$ cat config.mk
export PLATFORM = ihp-sg13g2
export DESIGN_NAME = weight_rom_stream_ctrl
export DESIGN_NICKNAME = d
export VERILOG_FILES = /design/src/rtl/weight_rom_stream_ctrl.sv
export SDC_FILE = /design/constraint.sdc
export NUM_CORES = 1
export LEC_CHECK = 0
export ABC_CLOCK_PERIOD_IN_PS = 2100
export BUFFER_PORTS_ARGS = -buffer_cell sg13g2_buf_2
export CAP_MARGIN = 0
export CORE_MARGIN = 20
export CORE_UTILIZATION = 63
export CTS_CLUSTER_DIAMETER = 80
export DETAILED_ROUTE_END_ITERATION = 8
export MAX_ROUTING_LAYER = Metal4
export PLACE_DENSITY = 0.93
export SETUP_SLACK_MARGIN = 0.02
export SYNTH_ARGS = -nofsm -noshare
export SYNTH_HDL_FRONTEND = slang
export SYNTH_SLANG_ARGS = --single-unit
export TNS_END_PERCENT = 100
$ cat constraint.sdc
create_clock -name clk -period 2.1 [get_ports clk]
set_input_delay 0.105 -clock clk [delete_from_list [all_inputs] [get_ports clk]]
set_output_delay 0.105 -clock clk [all_outputs]
set_load 0.1 [all_outputs]
$ cat src/rtl/weight_rom_stream_ctrl.sv
`default_nettype none
// ============================================================================
// weight_rom_stream_ctrl: streams N passes of a latency-ROM into a ready/valid
// consumer through a credit-controlled skid FIFO.   Revision: 1.0
// ============================================================================
module weight_rom_stream_ctrl #(
  parameter int DATA_WIDTH  = 128,
  parameter int DEPTH       = 2304,
  parameter int ADDR_WIDTH  = $clog2(DEPTH) + 1,
  parameter int ROM_LATENCY = 2,
  parameter int FIFO_DEPTH  = 4,
  parameter int PASS_WIDTH  = 16
) (
  input  logic                  clk,
  input  logic                  rst,
  input  logic                  start,
  input  logic [PASS_WIDTH-1:0] pass_count,
  input  logic                  abort,
  output logic [ADDR_WIDTH-1:0] rom_address0,
  output logic                  rom_ce0,
  input  logic [DATA_WIDTH-1:0] rom_q0,
  output logic [DATA_WIDTH-1:0] data_out,
  output logic                  data_out_valid,
  input  logic                  data_out_ready,
  output logic                  busy,
  output logic                  done
);

  localparam int c_PTR_W = (FIFO_DEPTH > 1) ? $clog2(FIFO_DEPTH) : 1;
  localparam int c_CNT_W = $clog2(FIFO_DEPTH + 1) + 1;
  localparam logic [ADDR_WIDTH-1:0] c_ADDR_LAST = ADDR_WIDTH'(DEPTH - 1);
  localparam logic [c_PTR_W-1:0]    c_PTR_LAST  = c_PTR_W'(FIFO_DEPTH - 1);

  typedef enum logic [1:0] {
    S_IDLE  = 2'd0,
    S_RUN   = 2'd1,
    S_DRAIN = 2'd2
  } state_t;

  state_t                 r_state;
  state_t                 w_state_next;
  logic [ADDR_WIDTH-1:0]  r_addr;
  logic [PASS_WIDTH-1:0]  r_pass;
  logic [PASS_WIDTH-1:0]  r_pass_target;
  logic [ROM_LATENCY-1:0] r_inflight;
  logic [DATA_WIDTH-1:0]  r_mem [FIFO_DEPTH];
  logic [c_PTR_W-1:0]     r_wr_ptr;
  logic [c_PTR_W-1:0]     r_rd_ptr;
  logic [c_CNT_W-1:0]     r_count;
  logic [c_CNT_W-1:0]     w_inflight_cnt;
  logic                   r_done;
  logic                   w_done_next;
  logic                   w_issue;
  logic                   w_push;
  logic                   w_pop;
  logic                   w_last_issue;
  logic                   w_drain_done;

  if (FIFO_DEPTH < ROM_LATENCY + 1) begin : g_bad_fifo_depth
    $error("FIFO_DEPTH must be at least ROM_LATENCY+1");
  end

  always_comb begin
    w_inflight_cnt = '0;
    for (int i = 0; i < ROM_LATENCY; i++) begin
      w_inflight_cnt = w_inflight_cnt + c_CNT_W'(r_inflight[i]);
    end
  end

  // Credit counts every word already owed to the FIFO, so a push can never overflow.
  assign w_issue      = (r_state == S_RUN) &&
                        ((r_count + w_inflight_cnt) < c_CNT_W'(FIFO_DEPTH));
  assign w_push       = r_inflight[ROM_LATENCY-1];
  assign w_pop        = (r_count != '0) && data_out_ready;
  assign w_last_issue = w_issue && (r_addr == c_ADDR_LAST) &&
                        (r_pass == r_pass_target - PASS_WIDTH'(1));
  // Leave DRAIN on the edge that pops the final word.
  assign w_drain_done = (w_inflight_cnt == '0) &&
                        ((r_count == '0) || ((r_count == c_CNT_W'(1)) && w_pop));

  always_comb begin
    w_state_next = r_state;
    w_done_next  = 1'b0;
    case (r_state)
      S_IDLE: begin
        if (start) begin
          if (pass_count != '0) begin
            w_state_next = S_RUN;
          end else begin
            w_done_next = 1'b1;
          end
        end
      end
      S_RUN: begin
        if (w_last_issue) begin
          w_state_next = S_DRAIN;
        end
      end
      S_DRAIN: begin
        if (w_drain_done) begin
          w_state_next = S_IDLE;
          w_done_next  = 1'b1;
        end
      end
      default: w_state_next = S_IDLE;
    endcase
  end

  always_ff @(posedge clk or posedge rst) begin
    if (rst) begin
      r_state <= S_IDLE;
      r_done  <= 1'b0;
    end else if (abort) begin
      r_state <= S_IDLE;
      r_done  <= 1'b0;
    end else begin
      r_state <= w_state_next;
      r_done  <= w_done_next;
    end
  end

  always_ff @(posedge clk or posedge rst) begin
    if (rst) begin
      r_addr        <= '0;
      r_pass        <= '0;
      r_pass_target <= '0;
      r_inflight    <= '0;
      r_wr_ptr      <= '0;
      r_rd_ptr      <= '0;
      r_count       <= '0;
    end else if (abort) begin
      r_addr     <= '0;
      r_pass     <= '0;
      r_inflight <= '0;
      r_wr_ptr   <= '0;
      r_rd_ptr   <= '0;
      r_count    <= '0;
    end else begin
      if ((r_state == S_IDLE) && start) begin
        r_addr        <= '0;
        r_pass        <= '0;
        r_pass_target <= pass_count;
      end else if (w_issue) begin
        if (r_addr == c_ADDR_LAST) begin
          r_addr <= '0;
          r_pass <= r_pass + PASS_WIDTH'(1);
        end else begin
          r_addr <= r_addr + ADDR_WIDTH'(1);
        end
      end

      r_inflight[0] <= w_issue;
      for (int i = 1; i < ROM_LATENCY; i++) begin
        r_inflight[i] <= r_inflight[i-1];
      end

      if (w_push) begin
        r_wr_ptr <= (r_wr_ptr == c_PTR_LAST) ? '0 : r_wr_ptr + c_PTR_W'(1);
      end
      if (w_pop) begin
        r_rd_ptr <= (r_rd_ptr == c_PTR_LAST) ? '0 : r_rd_ptr + c_PTR_W'(1);
      end

      if (w_push && !w_pop) begin
        r_count <= r_count + c_CNT_W'(1);
      end else if (!w_push && w_pop) begin
        r_count <= r_count - c_CNT_W'(1);
      end
    end
  end

  always_ff @(posedge clk) begin
    if (w_push && !abort) begin
      r_mem[r_wr_ptr] <= rom_q0;
    end
  end

  always_ff @(posedge clk) begin
    if (!rst && !abort && w_push && !w_pop) begin
      assert (r_count < c_CNT_W'(FIFO_DEPTH));
    end
  end

  assign rom_ce0        = w_issue;
  assign rom_address0   = r_addr;
  assign data_out_valid = (r_count != '0);
  assign data_out       = data_out_valid ? r_mem[r_rd_ptr] : '0;
  assign busy           = (r_state != S_IDLE);
  assign done           = r_done;

endmodule
`default_nettype wire

==> flow_results.xml, run 1 <==
<?xml version="1.0" encoding="UTF-8"?>
<metrics>
  <group name="run_status">
    <metric name="run_status" unit="">finished, violations left</metric>
    <metric name="violations" unit="">fanout limit</metric>
  </group>
  <group name="timing">
    <metric name="worst_slack" unit="ps">137</metric>
    <metric name="maximum_achievable_frequency" unit="MHz">509</metric>
    <metric name="final-max-slew-violation-count" unit="">0</metric>
    <metric name="finalSetupViolCount" unit="">0</metric>
    <metric name="relSlewSlack" unit="%">84.6</metric>
    <metric name="fanout_violations" unit="">1</metric>
    <metric name="layout_min_cycle_time" unit="ps">1960</metric>
    <metric name="setup_total_negative_slack" unit="ps">0</metric>
    <metric name="hold_violations" unit="">0</metric>
    <metric name="worst_clock_skew" unit="ps">7.63</metric>
    <metric name="fin_crit_sh" unit="%">93.5</metric>
    <metric name="grt_setup_unrepaired" unit="">true</metric>
    <metric name="worst_pin_slew" unit="ps">386</metric>
  </group>
  <group name="floorplanning">
    <metric name="core.rowCount" unit="">72</metric>
    <metric name="nWellTaps" unit="">0</metric>
    <metric name="boundary_pin_count" unit="">294</metric>
    <metric name="die_width" unit="um">317</metric>
    <metric name="initial_utilization" unit="%">64.2</metric>
    <metric name="core_area" unit="um2">75200</metric>
    <metric name="die_area" unit="um2">100000</metric>
    <metric name="floorplan.die.height" unit="um">317</metric>
  </group>
  <group name="worst_setup_path">
    <metric name="worstSetupStartpointType" unit="">flop</metric>
    <metric name="timing.critical_path.slowest_stage_cell" unit="">a21o_1</metric>
    <metric name="path_buf_inv" unit="">4</metric>
    <metric name="critical_path_class" unit="">flop to primary output</metric>
    <metric name="critPathTopFamily" unit="">buffers and inverters</metric>
    <metric name="critical_path.max_stage_delay" unit="ps">220</metric>
    <metric name="cp-end-kind" unit="">primary output</metric>
    <metric name="worst_ep_arrival_time" unit="ps">1860</metric>
    <metric name="critical_path_peak_fanout" unit="">8</metric>
    <metric name="critical_path.most_common_cell" unit="">buf_1</metric>
    <metric name="timing.critical_path.required" unit="ps">2000</metric>
    <metric name="crit_path_cell_trace" unit="">buf_1 -&gt; nand3_1 -&gt; nor4_1 -&gt; a21o_1 -&gt; buf_2 -&gt; buf_1 -&gt; buf_4</metric>
  </group>
  <group name="yosys">
    <metric name="synth-seq-area-share" unit="%">57.8</metric>
    <metric name="synth_area_per_cell" unit="um2">26.5</metric>
    <metric name="synth_warnings" unit="">1</metric>
    <metric name="dominantRegCellSynth" unit="">dfrbpq_1</metric>
    <metric name="synth.area.top_cells" unit="">dfrbpq_1, mux2_1, mux4_1</metric>
    <metric name="post_synth_inst_count" unit="">1821</metric>
    <metric name="synth_commonest_cells" unit="">dfrbpq_1, mux2_1, and2_1</metric>
    <metric name="ys_seq_elements" unit="">570</metric>
    <metric name="synth_most_common_cell" unit="">dfrbpq_1</metric>
    <metric name="netlist.area_leader.share" unit="%">57.8</metric>
    <metric name="yosys.area.top_type" unit="">dfrbpq_1</metric>
    <metric name="yosys.cell_types.count" unit="">39</metric>
    <metric name="mappedNetlistArea" unit="um2">48300</metric>
  </group>
  <group name="hold_path">
    <metric name="worstHoldPathType" unit="">input pin to flop</metric>
  </group>
  <group name="place">
    <metric name="hpwl" unit="um">68500</metric>
    <metric name="placedCellCount" unit="">2656</metric>
    <metric name="dp_worst_setup_slack" unit="ps">422</metric>
    <metric name="place_congestion" unit="">0.724</metric>
    <metric name="numPortBuffers" unit="">293</metric>
  </group>
  <group name="clock_network">
    <metric name="cts.htree.levels" unit="">4</metric>
    <metric name="cts_sinks" unit="">570</metric>
    <metric name="tritoncts.num_buffers" unit="">89</metric>
    <metric name="clk_latency" unit="ps">420</metric>
    <metric name="cts_tree" unit="">done</metric>
    <metric name="cts.path.max_buffers" unit="">3</metric>
    <metric name="clk_pin_slew" unit="ps">30</metric>
    <metric name="cts_root_buffer" unit="">buf_8</metric>
  </group>
  <group name="power">
    <metric name="design_power_total" unit="uW">38900</metric>
    <metric name="cellLeakagePower" unit="uW">1.45</metric>
    <metric name="power.ir.vdd_worst" unit="uV">13200</metric>
    <metric name="power_per_cell_area" unit="nW/um2">630</metric>
  </group>
  <group name="run">
    <metric name="maxCapViolations" unit="">0</metric>
  </group>
  <group name="drt">
    <metric name="ant_nets" unit="">0</metric>
    <metric name="detail_route.wirelength" unit="um">111000</metric>
    <metric name="post_drt_via_cell_ratio" unit="">6.55</metric>
    <metric name="drt_iter0_drc" unit="">1375</metric>
    <metric name="via_count" unit="">19000</metric>
    <metric name="drt_pre_antenna_iters" unit="">5</metric>
    <metric name="routedWlPerCell" unit="um">38.1</metric>
    <metric name="drcViolationCount" unit="">0</metric>
  </group>
  <group name="grt">
    <metric name="antenna_found_initial" unit="">0</metric>
    <metric name="grt_start_max_net_pins" unit="">17</metric>
    <metric name="gr-usage-all-layers" unit="%">19.3</metric>
    <metric name="gr-total-overflow" unit="">0</metric>
    <metric name="grt_pass1_wl" unit="um">164000</metric>
    <metric name="first_global_vias" unit="">20000</metric>
  </group>
  <group name="layout">
    <metric name="areaGrowthSynthToFinish" unit="%">27.8</metric>
    <metric name="n_antenna_cell" unit="">0</metric>
    <metric name="layout.nets" unit="">3043</metric>
    <metric name="instances_no_fill" unit="">2902</metric>
    <metric name="layout.filler_cells" unit="">2049</metric>
    <metric name="finish.utilization" unit="%">82.1</metric>
    <metric name="drive_above_1_share" unit="%">15.6</metric>
  </group>
</metrics>
==> worst reg2reg max path: stages (launching register included) <==
cell and delay (ps):
dfrbpq_1 310, and4_1 270, nand4_1 130, nor2_1 330, nand3_1 400, o21ai_1 220
a21oi_1 100
==> power breakdown <==
part / internal (uW) / switching, uW / total, uW
Combinational: 4630 / 6620 / 11300
Clock: 6740 / 3460 / 10200
Sequential: 16800 / 705 / 17500
==> metal layers <==
metal | global-route usage, % | wire length, um | vias up
Metal1 | - | - | 8817
Metal2 | 38.2 | 62500 | 9318
Metal3 | 18.7 | 41500 | 862
Metal4 | 1.25 | 6680 | 0
Metal5 | - | 0 | -
==> cell usage in the layout (no fill, tap or decap), types with 8 or more instances in the layout <==
cell type,netlist,layout
a21oi_1,19,19
and2_1,135,135
and3_1,8,8
buf_1,61,154
buf_16,3,105
buf_2,83,315
buf_4,12,10
dfrbpq_1,570,569
dlygate4sd3_1,0,146
inv_1,13,14
mux2_1,536,536
mux4_1,128,128
nand2_1,18,18
nand2b_1,13,12
nand3_1,26,26
nand4_1,15,15
nor2_1,46,46
nor2b_1,11,11
nor3_1,12,12
nor4_1,11,11
o21ai_1,13,13
tiehi,1,512
xnor2_1,8,8
xor2_1,27,27
==> flip-flops by register name (all words and copies together) (netlist names) <==
register	flops
rom_address0	13
r_state	2
r_pass_target	16
r_count	4
r_mem	512
r_rd_ptr	2
r_inflight	2
r_wr_ptr	2
r_pass	16
done	1
==> worst paths after layout <==
path / start / end / slack [ps] / cells after the start
hold reg to reg: r_inflight[0] / r_inflight[1] / 300 / 1
setup reg to reg: rom_address0[0] / r_pass[7] / 200 / 6
min in group asynchronous: rst / rom_address0[6] / 120 / 2
max in group asynchronous: rst / r_pass[13] / 1380 / 4
setup / recovery: r_count[3] / rom_ce0 / 140 / 7
hold / removal: abort / r_pass[11] / 80 / 3
==> logic make-up after synthesis <==
group / after synthesis / synth area share [%]
flops: 570 / 57.8
xor+xnor: 35 / 1.05
buf+inv: 181 / 3.70
compound gates: 44 / 0.919
simple gates: 326 / 6.34
other cells: 1 / 0.0150
mux: 664 / 30.2
==> final cells by class <==
| class | count | area, um2 | area share [%] |
|---|---|---|---|
| Inverter | 13 | 70.8 | 0.115 |
| Multi-Input combinational cell | 1069 | 18600 | 30.2 |
| Timing Repair Buffer | 639 | 7010 | 11.3 |
| Clock buffer | 98 | 4420 | 7.16 |
| Sequential cell | 570 | 27900 | 45.2 |
| Tie cell | 512 | 3720 | 6.02 |
| Clock inverter | 1 | 5.44 | 0.00881 |
==> stage by stage <==
| step | instance area, um2 | hold slack (ps) |
|---|---|---|
| final | 61800 | 78.4 |
| after floorplan | 52000 | 234 |
| after global routing | 61800 | 48.9 |
| after detailed placement | 54900 | 291 |
| after global placement | 54900 | 288 |
| after CTS | 61700 | 23.3 |
==> repair_timing <==
item,CTS,global route
setup buffers,0,1
resized for setup,3,8
hold endpoints to repair,532,0
hold buffers,146,0
endpoints found under the setup margin,4,74
pin swaps,0,0
Note: power is estimated with default switching activity, not from simulation.
==> inputs of run 2 (changes only) <==
--- a/config.mk
+++ b/config.mk
@@ -14,6 +14,7 @@
 export DETAILED_ROUTE_END_ITERATION = 8
 export MAX_ROUTING_LAYER = Metal4
 export PLACE_DENSITY = 0.93
+export RECOVER_POWER = 25
 export SETUP_SLACK_MARGIN = 0.02
 export SYNTH_ARGS = -nofsm -noshare
 export SYNTH_HDL_FRONTEND = slang
==> flow_results.xml, run 2 (synthesis results as in run 1) <==
<?xml version="1.0" encoding="UTF-8"?>
<metrics>
  <group name="power">
    <metric name="design_power_total" unit="uW">38900</metric>
    <metric name="power.ir.vdd_worst" unit="uV">13200</metric>
    <metric name="power_per_cell_area" unit="nW/um2">631</metric>
    <metric name="cellLeakagePower" unit="uW">1.45</metric>
  </group>
  <group name="grt">
    <metric name="gr-usage-all-layers" unit="%">19.3</metric>
    <metric name="antenna_found_initial" unit="">0</metric>
    <metric name="grt_pass1_wl" unit="um">164000</metric>
    <metric name="grt_start_max_net_pins" unit="">17</metric>
    <metric name="first_global_vias" unit="">20000</metric>
    <metric name="gr-total-overflow" unit="">0</metric>
  </group>
  <group name="floorplanning">
    <metric name="core.rowCount" unit="">72</metric>
    <metric name="initial_utilization" unit="%">64.2</metric>
    <metric name="core_area" unit="um2">75200</metric>
    <metric name="boundary_pin_count" unit="">294</metric>
    <metric name="floorplan.die.height" unit="um">317</metric>
    <metric name="die_area" unit="um2">100000</metric>
    <metric name="nWellTaps" unit="">0</metric>
    <metric name="die_width" unit="um">317</metric>
  </group>
  <group name="clock_network">
    <metric name="tritoncts.num_buffers" unit="">89</metric>
    <metric name="clk_latency" unit="ps">420</metric>
    <metric name="cts.htree.levels" unit="">4</metric>
    <metric name="clk_pin_slew" unit="ps">30</metric>
    <metric name="cts_tree" unit="">done</metric>
    <metric name="cts_sinks" unit="">570</metric>
    <metric name="cts_root_buffer" unit="">buf_8</metric>
    <metric name="cts.path.max_buffers" unit="">3</metric>
  </group>
  <group name="worst_setup_path">
    <metric name="timing.critical_path.slowest_stage_cell" unit="">a21o_1</metric>
    <metric name="timing.rr.start" unit="">rom_address0[8]</metric>
    <metric name="cp-end-kind" unit="">primary output</metric>
    <metric name="critical_path.most_common_cell" unit="">buf_1</metric>
    <metric name="worst_ep_arrival_time" unit="ps">1860</metric>
    <metric name="critical_path_class" unit="">flop to primary output</metric>
    <metric name="crit_path_cell_trace" unit="">buf_1 -&gt; nand3_1 -&gt; nor4_1 -&gt; a21o_1 -&gt; buf_2 -&gt; buf_1 -&gt; buf_4</metric>
    <metric name="timing.critical_path.required" unit="ps">2000</metric>
    <metric name="critical_path.max_stage_delay" unit="ps">230</metric>
    <metric name="worstSetupStartpoint" unit="">r_count[3]</metric>
    <metric name="critical_path_peak_fanout" unit="">8</metric>
    <metric name="worstSetupStartpointType" unit="">flop</metric>
  </group>
  <group name="hold_path">
    <metric name="worstHoldPathType" unit="">input pin to flop</metric>
    <metric name="hold_start" unit="">abort</metric>
  </group>
  <group name="place">
    <metric name="hpwl" unit="um">68500</metric>
    <metric name="numPortBuffers" unit="">293</metric>
    <metric name="dp_worst_setup_slack" unit="ps">422</metric>
    <metric name="place_congestion" unit="">0.724</metric>
  </group>
  <group name="drt">
    <metric name="drcViolationCount" unit="">0</metric>
    <metric name="post_drt_via_cell_ratio" unit="">6.54</metric>
    <metric name="detail_route.wirelength" unit="um">111000</metric>
    <metric name="detailroute.wirelength.metal4" unit="um">6440</metric>
    <metric name="drt-metal2-wl" unit="um">62800</metric>
    <metric name="route.metal3.wl" unit="um">41500</metric>
    <metric name="via_count" unit="">19000</metric>
    <metric name="ant_nets" unit="">0</metric>
    <metric name="routedWlPerCell" unit="um">38.1</metric>
    <metric name="drt_iter0_drc" unit="">1465</metric>
    <metric name="drt_pre_antenna_iters" unit="">4</metric>
  </group>
  <group name="timing">
    <metric name="worst_pin_slew" unit="ps">447</metric>
    <metric name="final-max-slew-violation-count" unit="">0</metric>
    <metric name="fanout_violations" unit="">1</metric>
    <metric name="layout_min_cycle_time" unit="ps">1960</metric>
    <metric name="fin_crit_sh" unit="%">93.5</metric>
    <metric name="setup_total_negative_slack" unit="ps">0</metric>
    <metric name="maximum_achievable_frequency" unit="MHz">509</metric>
    <metric name="relSlewSlack" unit="%">82.2</metric>
    <metric name="hold_violations" unit="">0</metric>
    <metric name="grt_setup_unrepaired" unit="">true</metric>
    <metric name="finalSetupViolCount" unit="">0</metric>
    <metric name="worst_clock_skew" unit="ps">7.08</metric>
    <metric name="worst_slack" unit="ps">135</metric>
  </group>
  <group name="layout">
    <metric name="final_common_cell" unit="">dfrbpq_1</metric>
    <metric name="mostFrequentLayoutCells" unit="">dfrbpq_1, mux2_1, tiehi</metric>
    <metric name="layout.filler_cells" unit="">2066</metric>
    <metric name="n_antenna_cell" unit="">0</metric>
    <metric name="drive_above_1_share" unit="%">14.5</metric>
    <metric name="largest_register_ffs" unit="">512</metric>
    <metric name="areaGrowthSynthToFinish" unit="%">27.6</metric>
    <metric name="ff_latch_area" unit="um2">27900</metric>
    <metric name="layout.nets" unit="">3043</metric>
    <metric name="largest_register" unit="">r_mem</metric>
    <metric name="largest_registers" unit="">r_mem x512, r_pass x16, r_pass_target x16</metric>
    <metric name="multi_input_area" unit="um2">18600</metric>
  </group>
  <group name="run_status">
    <metric name="run_status" unit="">finished, violations left</metric>
    <metric name="violations" unit="">fanout limit</metric>
  </group>
  <group name="run">
    <metric name="maxCapViolations" unit="">0</metric>
  </group>
</metrics>
-- run 2: changes by cell type in the layout (fill, tap and decap cells not counted) --
cell   before  now
buf_4      10    9
buf_2     315  287
buf_1     154  185
buf_8       7    5
-- run 2: metrics by stage --
step | util, % | hold WS [ps] | instances | instance area (um2)
finish | 82.0 | 70.3 | 2902 | 61700
global route | 82.0 | 48.9 | 2902 | 61700
global placement | 73.0 | 288 | 2655 | 54900
floorplan | - | 234 | 2332 | 52000
CTS | 82.0 | 23.3 | 2901 | 61700
detailed placement | 73.0 | 291 | 2656 | 54900
-- run 2: metal layers --
layer   part of all wire (%)  track usage, %
Metal4                   5.8            1.25
Metal3                    37            18.7
Metal5                     0               -
Metal2                    57            38.2
-- run 2: what timing repair did --
item	CTS	global route
setup endpoints to repair	4	74
gates cloned	0	0
hold buffers	146	0
pin swaps	0	0
endpoints found under the hold margin	532	0
resized for setup	3	8
setup buffers	0	1
-- run 2: cell type report --
cell class	count	share of cell area (%)
tie cells	512	6.02
repair buffers	639	11.2
flip-flops and latches	570	45.3
inverters	13	0.115
clock buffers	98	7.17
clock inverters	1	0.00882
multi-input cells	1069	30.2
-- run 2: critical path: cells and delay by family (launching register included) --
family | cells | cell delay [ps]
AOI/OAI and AO/OA | 1 | 230
buffers and inverters | 4 | 770
DFF | 1 | 180
and+or+nand+nor | 2 | 270
-- run 2: path summary, 6_finish.rpt --
check	depth (start not counted)	endpoint	slack, ps
worst max register to register	6	r_pass[7]	190
max in group asynchronous	4	r_pass[13]	1380
worst max-delay path	7	rom_ce0	140
worst min-delay path	3	r_pass[11]	70
min in group asynchronous	2	rom_address0[6]	110
worst min register to register	1	r_inflight[1]	300
-- run 2: where the power goes --
group | total, uW | switching (uW) | internal (uW)
logic | 11300 | 6630 | 4630
registers | 17500 | 705 | 16800
clock network | 10200 | 3450 | 6740
total | 38900 | 10800 | 28100
==> inputs of run 3 (changes only) <==
--- a/config.mk
+++ b/config.mk
@@ -8,7 +8,6 @@
 export ABC_CLOCK_PERIOD_IN_PS = 2100
 export BUFFER_PORTS_ARGS = -buffer_cell sg13g2_buf_2
 export CAP_MARGIN = 0
-export CORE_MARGIN = 20
 export CORE_UTILIZATION = 63
 export CTS_CLUSTER_DIAMETER = 80
 export DETAILED_ROUTE_END_ITERATION = 8
==> flow_results.xml, run 3 (synthesis results as in run 1) <==
<?xml version="1.0" encoding="UTF-8"?>
<metrics>
  <group name="layout">
    <metric name="largest_registers" unit="">r_mem x512, r_pass x16, r_pass_target x16</metric>
    <metric name="final_common_cell" unit="">dfrbpq_1</metric>
    <metric name="layout.nets" unit="">3049</metric>
    <metric name="finish.utilization" unit="%">82.0</metric>
    <metric name="mostFrequentLayoutCells" unit="">dfrbpq_1, mux2_1, tiehi</metric>
    <metric name="largest_register" unit="">r_mem</metric>
    <metric name="drive_above_1_share" unit="%">14.3</metric>
    <metric name="areaGrowthSynthToFinish" unit="%">27.6</metric>
    <metric name="n_antenna_cell" unit="">0</metric>
    <metric name="largest_register_ffs" unit="">512</metric>
  </group>
  <group name="grt">
    <metric name="gr-usage-metal4" unit="%">1.02</metric>
    <metric name="grtUsagemetal2" unit="%">42.0</metric>
    <metric name="grt_pass1_wl" unit="um">167000</metric>
    <metric name="first_global_vias" unit="">20000</metric>
    <metric name="grt_use_metal3" unit="%">18.8</metric>
    <metric name="gr-usage-all-layers" unit="%">20.5</metric>
    <metric name="antenna_found_initial" unit="">0</metric>
    <metric name="globalRoute.busiestLayer" unit="">Metal2</metric>
    <metric name="grt_start_max_net_pins" unit="">17</metric>
    <metric name="gr-total-overflow" unit="">0</metric>
  </group>
  <group name="clock_network">
    <metric name="cts.htree.levels" unit="">4</metric>
    <metric name="cts_tree" unit="">done</metric>
    <metric name="clk_pin_slew" unit="ps">30</metric>
    <metric name="clk_latency" unit="ps">420</metric>
    <metric name="tritoncts.num_buffers" unit="">89</metric>
    <metric name="cts_sinks" unit="">570</metric>
    <metric name="total_setup_buffers_inserted_after_cts" unit="">0</metric>
    <metric name="cts_root_buffer" unit="">buf_8</metric>
    <metric name="cts.path.max_buffers" unit="">3</metric>
  </group>
  <group name="timing">
    <metric name="grt_setup_unrepaired" unit="">false</metric>
    <metric name="fin_crit_sh" unit="%">93.9</metric>
    <metric name="maximum_achievable_frequency" unit="MHz">507</metric>
    <metric name="setup_total_negative_slack" unit="ps">0</metric>
    <metric name="finalSetupViolCount" unit="">0</metric>
    <metric name="final-max-slew-violation-count" unit="">0</metric>
    <metric name="relSlewSlack" unit="%">82.7</metric>
    <metric name="hold_violations" unit="">0</metric>
    <metric name="worst_clock_skew" unit="ps">9.22</metric>
    <metric name="fanout_violations" unit="">1</metric>
    <metric name="worst_pin_slew" unit="ps">433</metric>
    <metric name="layout_min_cycle_time" unit="ps">1970</metric>
  </group>
  <group name="drt">
    <metric name="drcViolationCount" unit="">0</metric>
    <metric name="ant_nets" unit="">0</metric>
    <metric name="post_drt_via_cell_ratio" unit="">6.70</metric>
    <metric name="via_count" unit="">19500</metric>
    <metric name="detailroute.wirelength.metal4" unit="um">6870</metric>
    <metric name="drt_pre_antenna_iters" unit="">5</metric>
    <metric name="route.metal3.wl" unit="um">41400</metric>
    <metric name="drt_iter0_drc" unit="">1615</metric>
    <metric name="drt-metal2-wl" unit="um">65400</metric>
    <metric name="detail_route.wirelength" unit="um">114000</metric>
    <metric name="routedWlPerCell" unit="um">39.1</metric>
  </group>
  <group name="worst_setup_path">
    <metric name="worstSetupStartpointType" unit="">flop</metric>
    <metric name="critical_path_peak_fanout" unit="">8</metric>
    <metric name="worst_ep_arrival_time" unit="ps">1870</metric>
    <metric name="critical_path.most_common_cell" unit="">buf_2</metric>
    <metric name="critical_path_class" unit="">flop to primary output</metric>
    <metric name="crit_path_cell_trace" unit="">buf_2 -&gt; buf_1 -&gt; mux4_1 -&gt; and2_1 -&gt; buf_2</metric>
    <metric name="cp-end-kind" unit="">primary output</metric>
    <metric name="timing.critical_path.required" unit="ps">2000</metric>
    <metric name="critPathTopFamily" unit="">buffers and inverters</metric>
    <metric name="critical_path.max_stage_delay" unit="ps">330</metric>
    <metric name="path_buf_inv" unit="">3</metric>
    <metric name="timing.critical_path.slowest_stage_cell" unit="">mux4_1</metric>
  </group>
  <group name="floorplanning">
    <metric name="die_width" unit="um">312</metric>
    <metric name="core_area" unit="um2">75200</metric>
    <metric name="nWellTaps" unit="">0</metric>
    <metric name="floorplan.die.height" unit="um">312</metric>
    <metric name="boundary_pin_count" unit="">294</metric>
    <metric name="initial_utilization" unit="%">64.2</metric>
    <metric name="die_area" unit="um2">97300</metric>
    <metric name="core.rowCount" unit="">72</metric>
  </group>
  <group name="place">
    <metric name="numPortBuffers" unit="">293</metric>
    <metric name="place_congestion" unit="">0.659</metric>
    <metric name="hpwl" unit="um">68700</metric>
  </group>
  <group name="power">
    <metric name="power_per_cell_area" unit="nW/um2">633</metric>
    <metric name="power.ir.vdd_worst" unit="uV">11000</metric>
    <metric name="cellLeakagePower" unit="uW">1.45</metric>
  </group>
  <group name="run_status">
    <metric name="run_status" unit="">finished, violations left</metric>
    <metric name="violations" unit="">fanout limit</metric>
  </group>
  <group name="hold_path">
    <metric name="worstHoldPathType" unit="">input pin to asynchronous set/reset pin</metric>
  </group>
  <group name="run">
    <metric name="maxCapViolations" unit="">0</metric>
  </group>
</metrics>
run 3: per-layer routing:
layer	share of wire, %	vias to the layer above
Metal1	-	8826
Metal2	57	9689
Metal3	36	976
Metal4	6.0	0
Metal5	0	-
run 3: area by class of cell:
type	instances	area (um2)
Tie cell	512	3720
Fill cell	2091	13600
Sequential cell	570	27900
Multi-Input combinational cell	1069	18600
Clock buffer	98	4420
Timing Repair Buffer	645	6910
Inverter	13	70.8
run 3: final timing paths:
check / slack (ps) / from / to / cells after the start
max: 130 / r_rd_ptr[0] / data_out[38] / 5
min: 80 / rst / rom_address0[10] / 2
max reg2reg: 300 / r_inflight[1] / r_pass[6] / 8
min reg2reg: 320 / r_mem[0][96] / r_mem[0][96] / 1
max in group asynchronous: 1460 / rst / r_rd_ptr[1] / 4
min in group clk: 260 / pass_count[10] / r_pass_target[10] / 3
run 3: per-stage QoR:
stage               hold slack, ps  cells  total power, uW  area, um2  setup slack [ps]
CTS                           5.21   2907            38500      61700              66.5
finish                        80.3   2907            39000      61700               129
global route                  42.6   2907            39900      61700              26.1
global placement               293   2662            27900      54900               402
detailed placement             295   2662            28100      54900               385
floorplan                      234   2332            25700      52000               413
run 3: what timing repair did:
item / in CTS / in global routing
endpoints found under the setup margin: 21 / 25
hold buffers: 147 / 0
endpoints found under the hold margin: 534 / 0
resized for setup: 1 / 12
run 3: report_power, final:
group / internal, uW / switching [uW]
combinational: 4600 / 6660
clock: 6740 / 3510
sequential: 16800 / 758
total: 28100 / 10900
run 3: worst register-to-register path: cells and delay by family, from the launching register on:
family	cells	stage delay (ps)
AO/OA/AOI/OAI	3	400
buffers and inverters	2	360
flip-flops	1	240
AND/OR/NAND/NOR	3	650
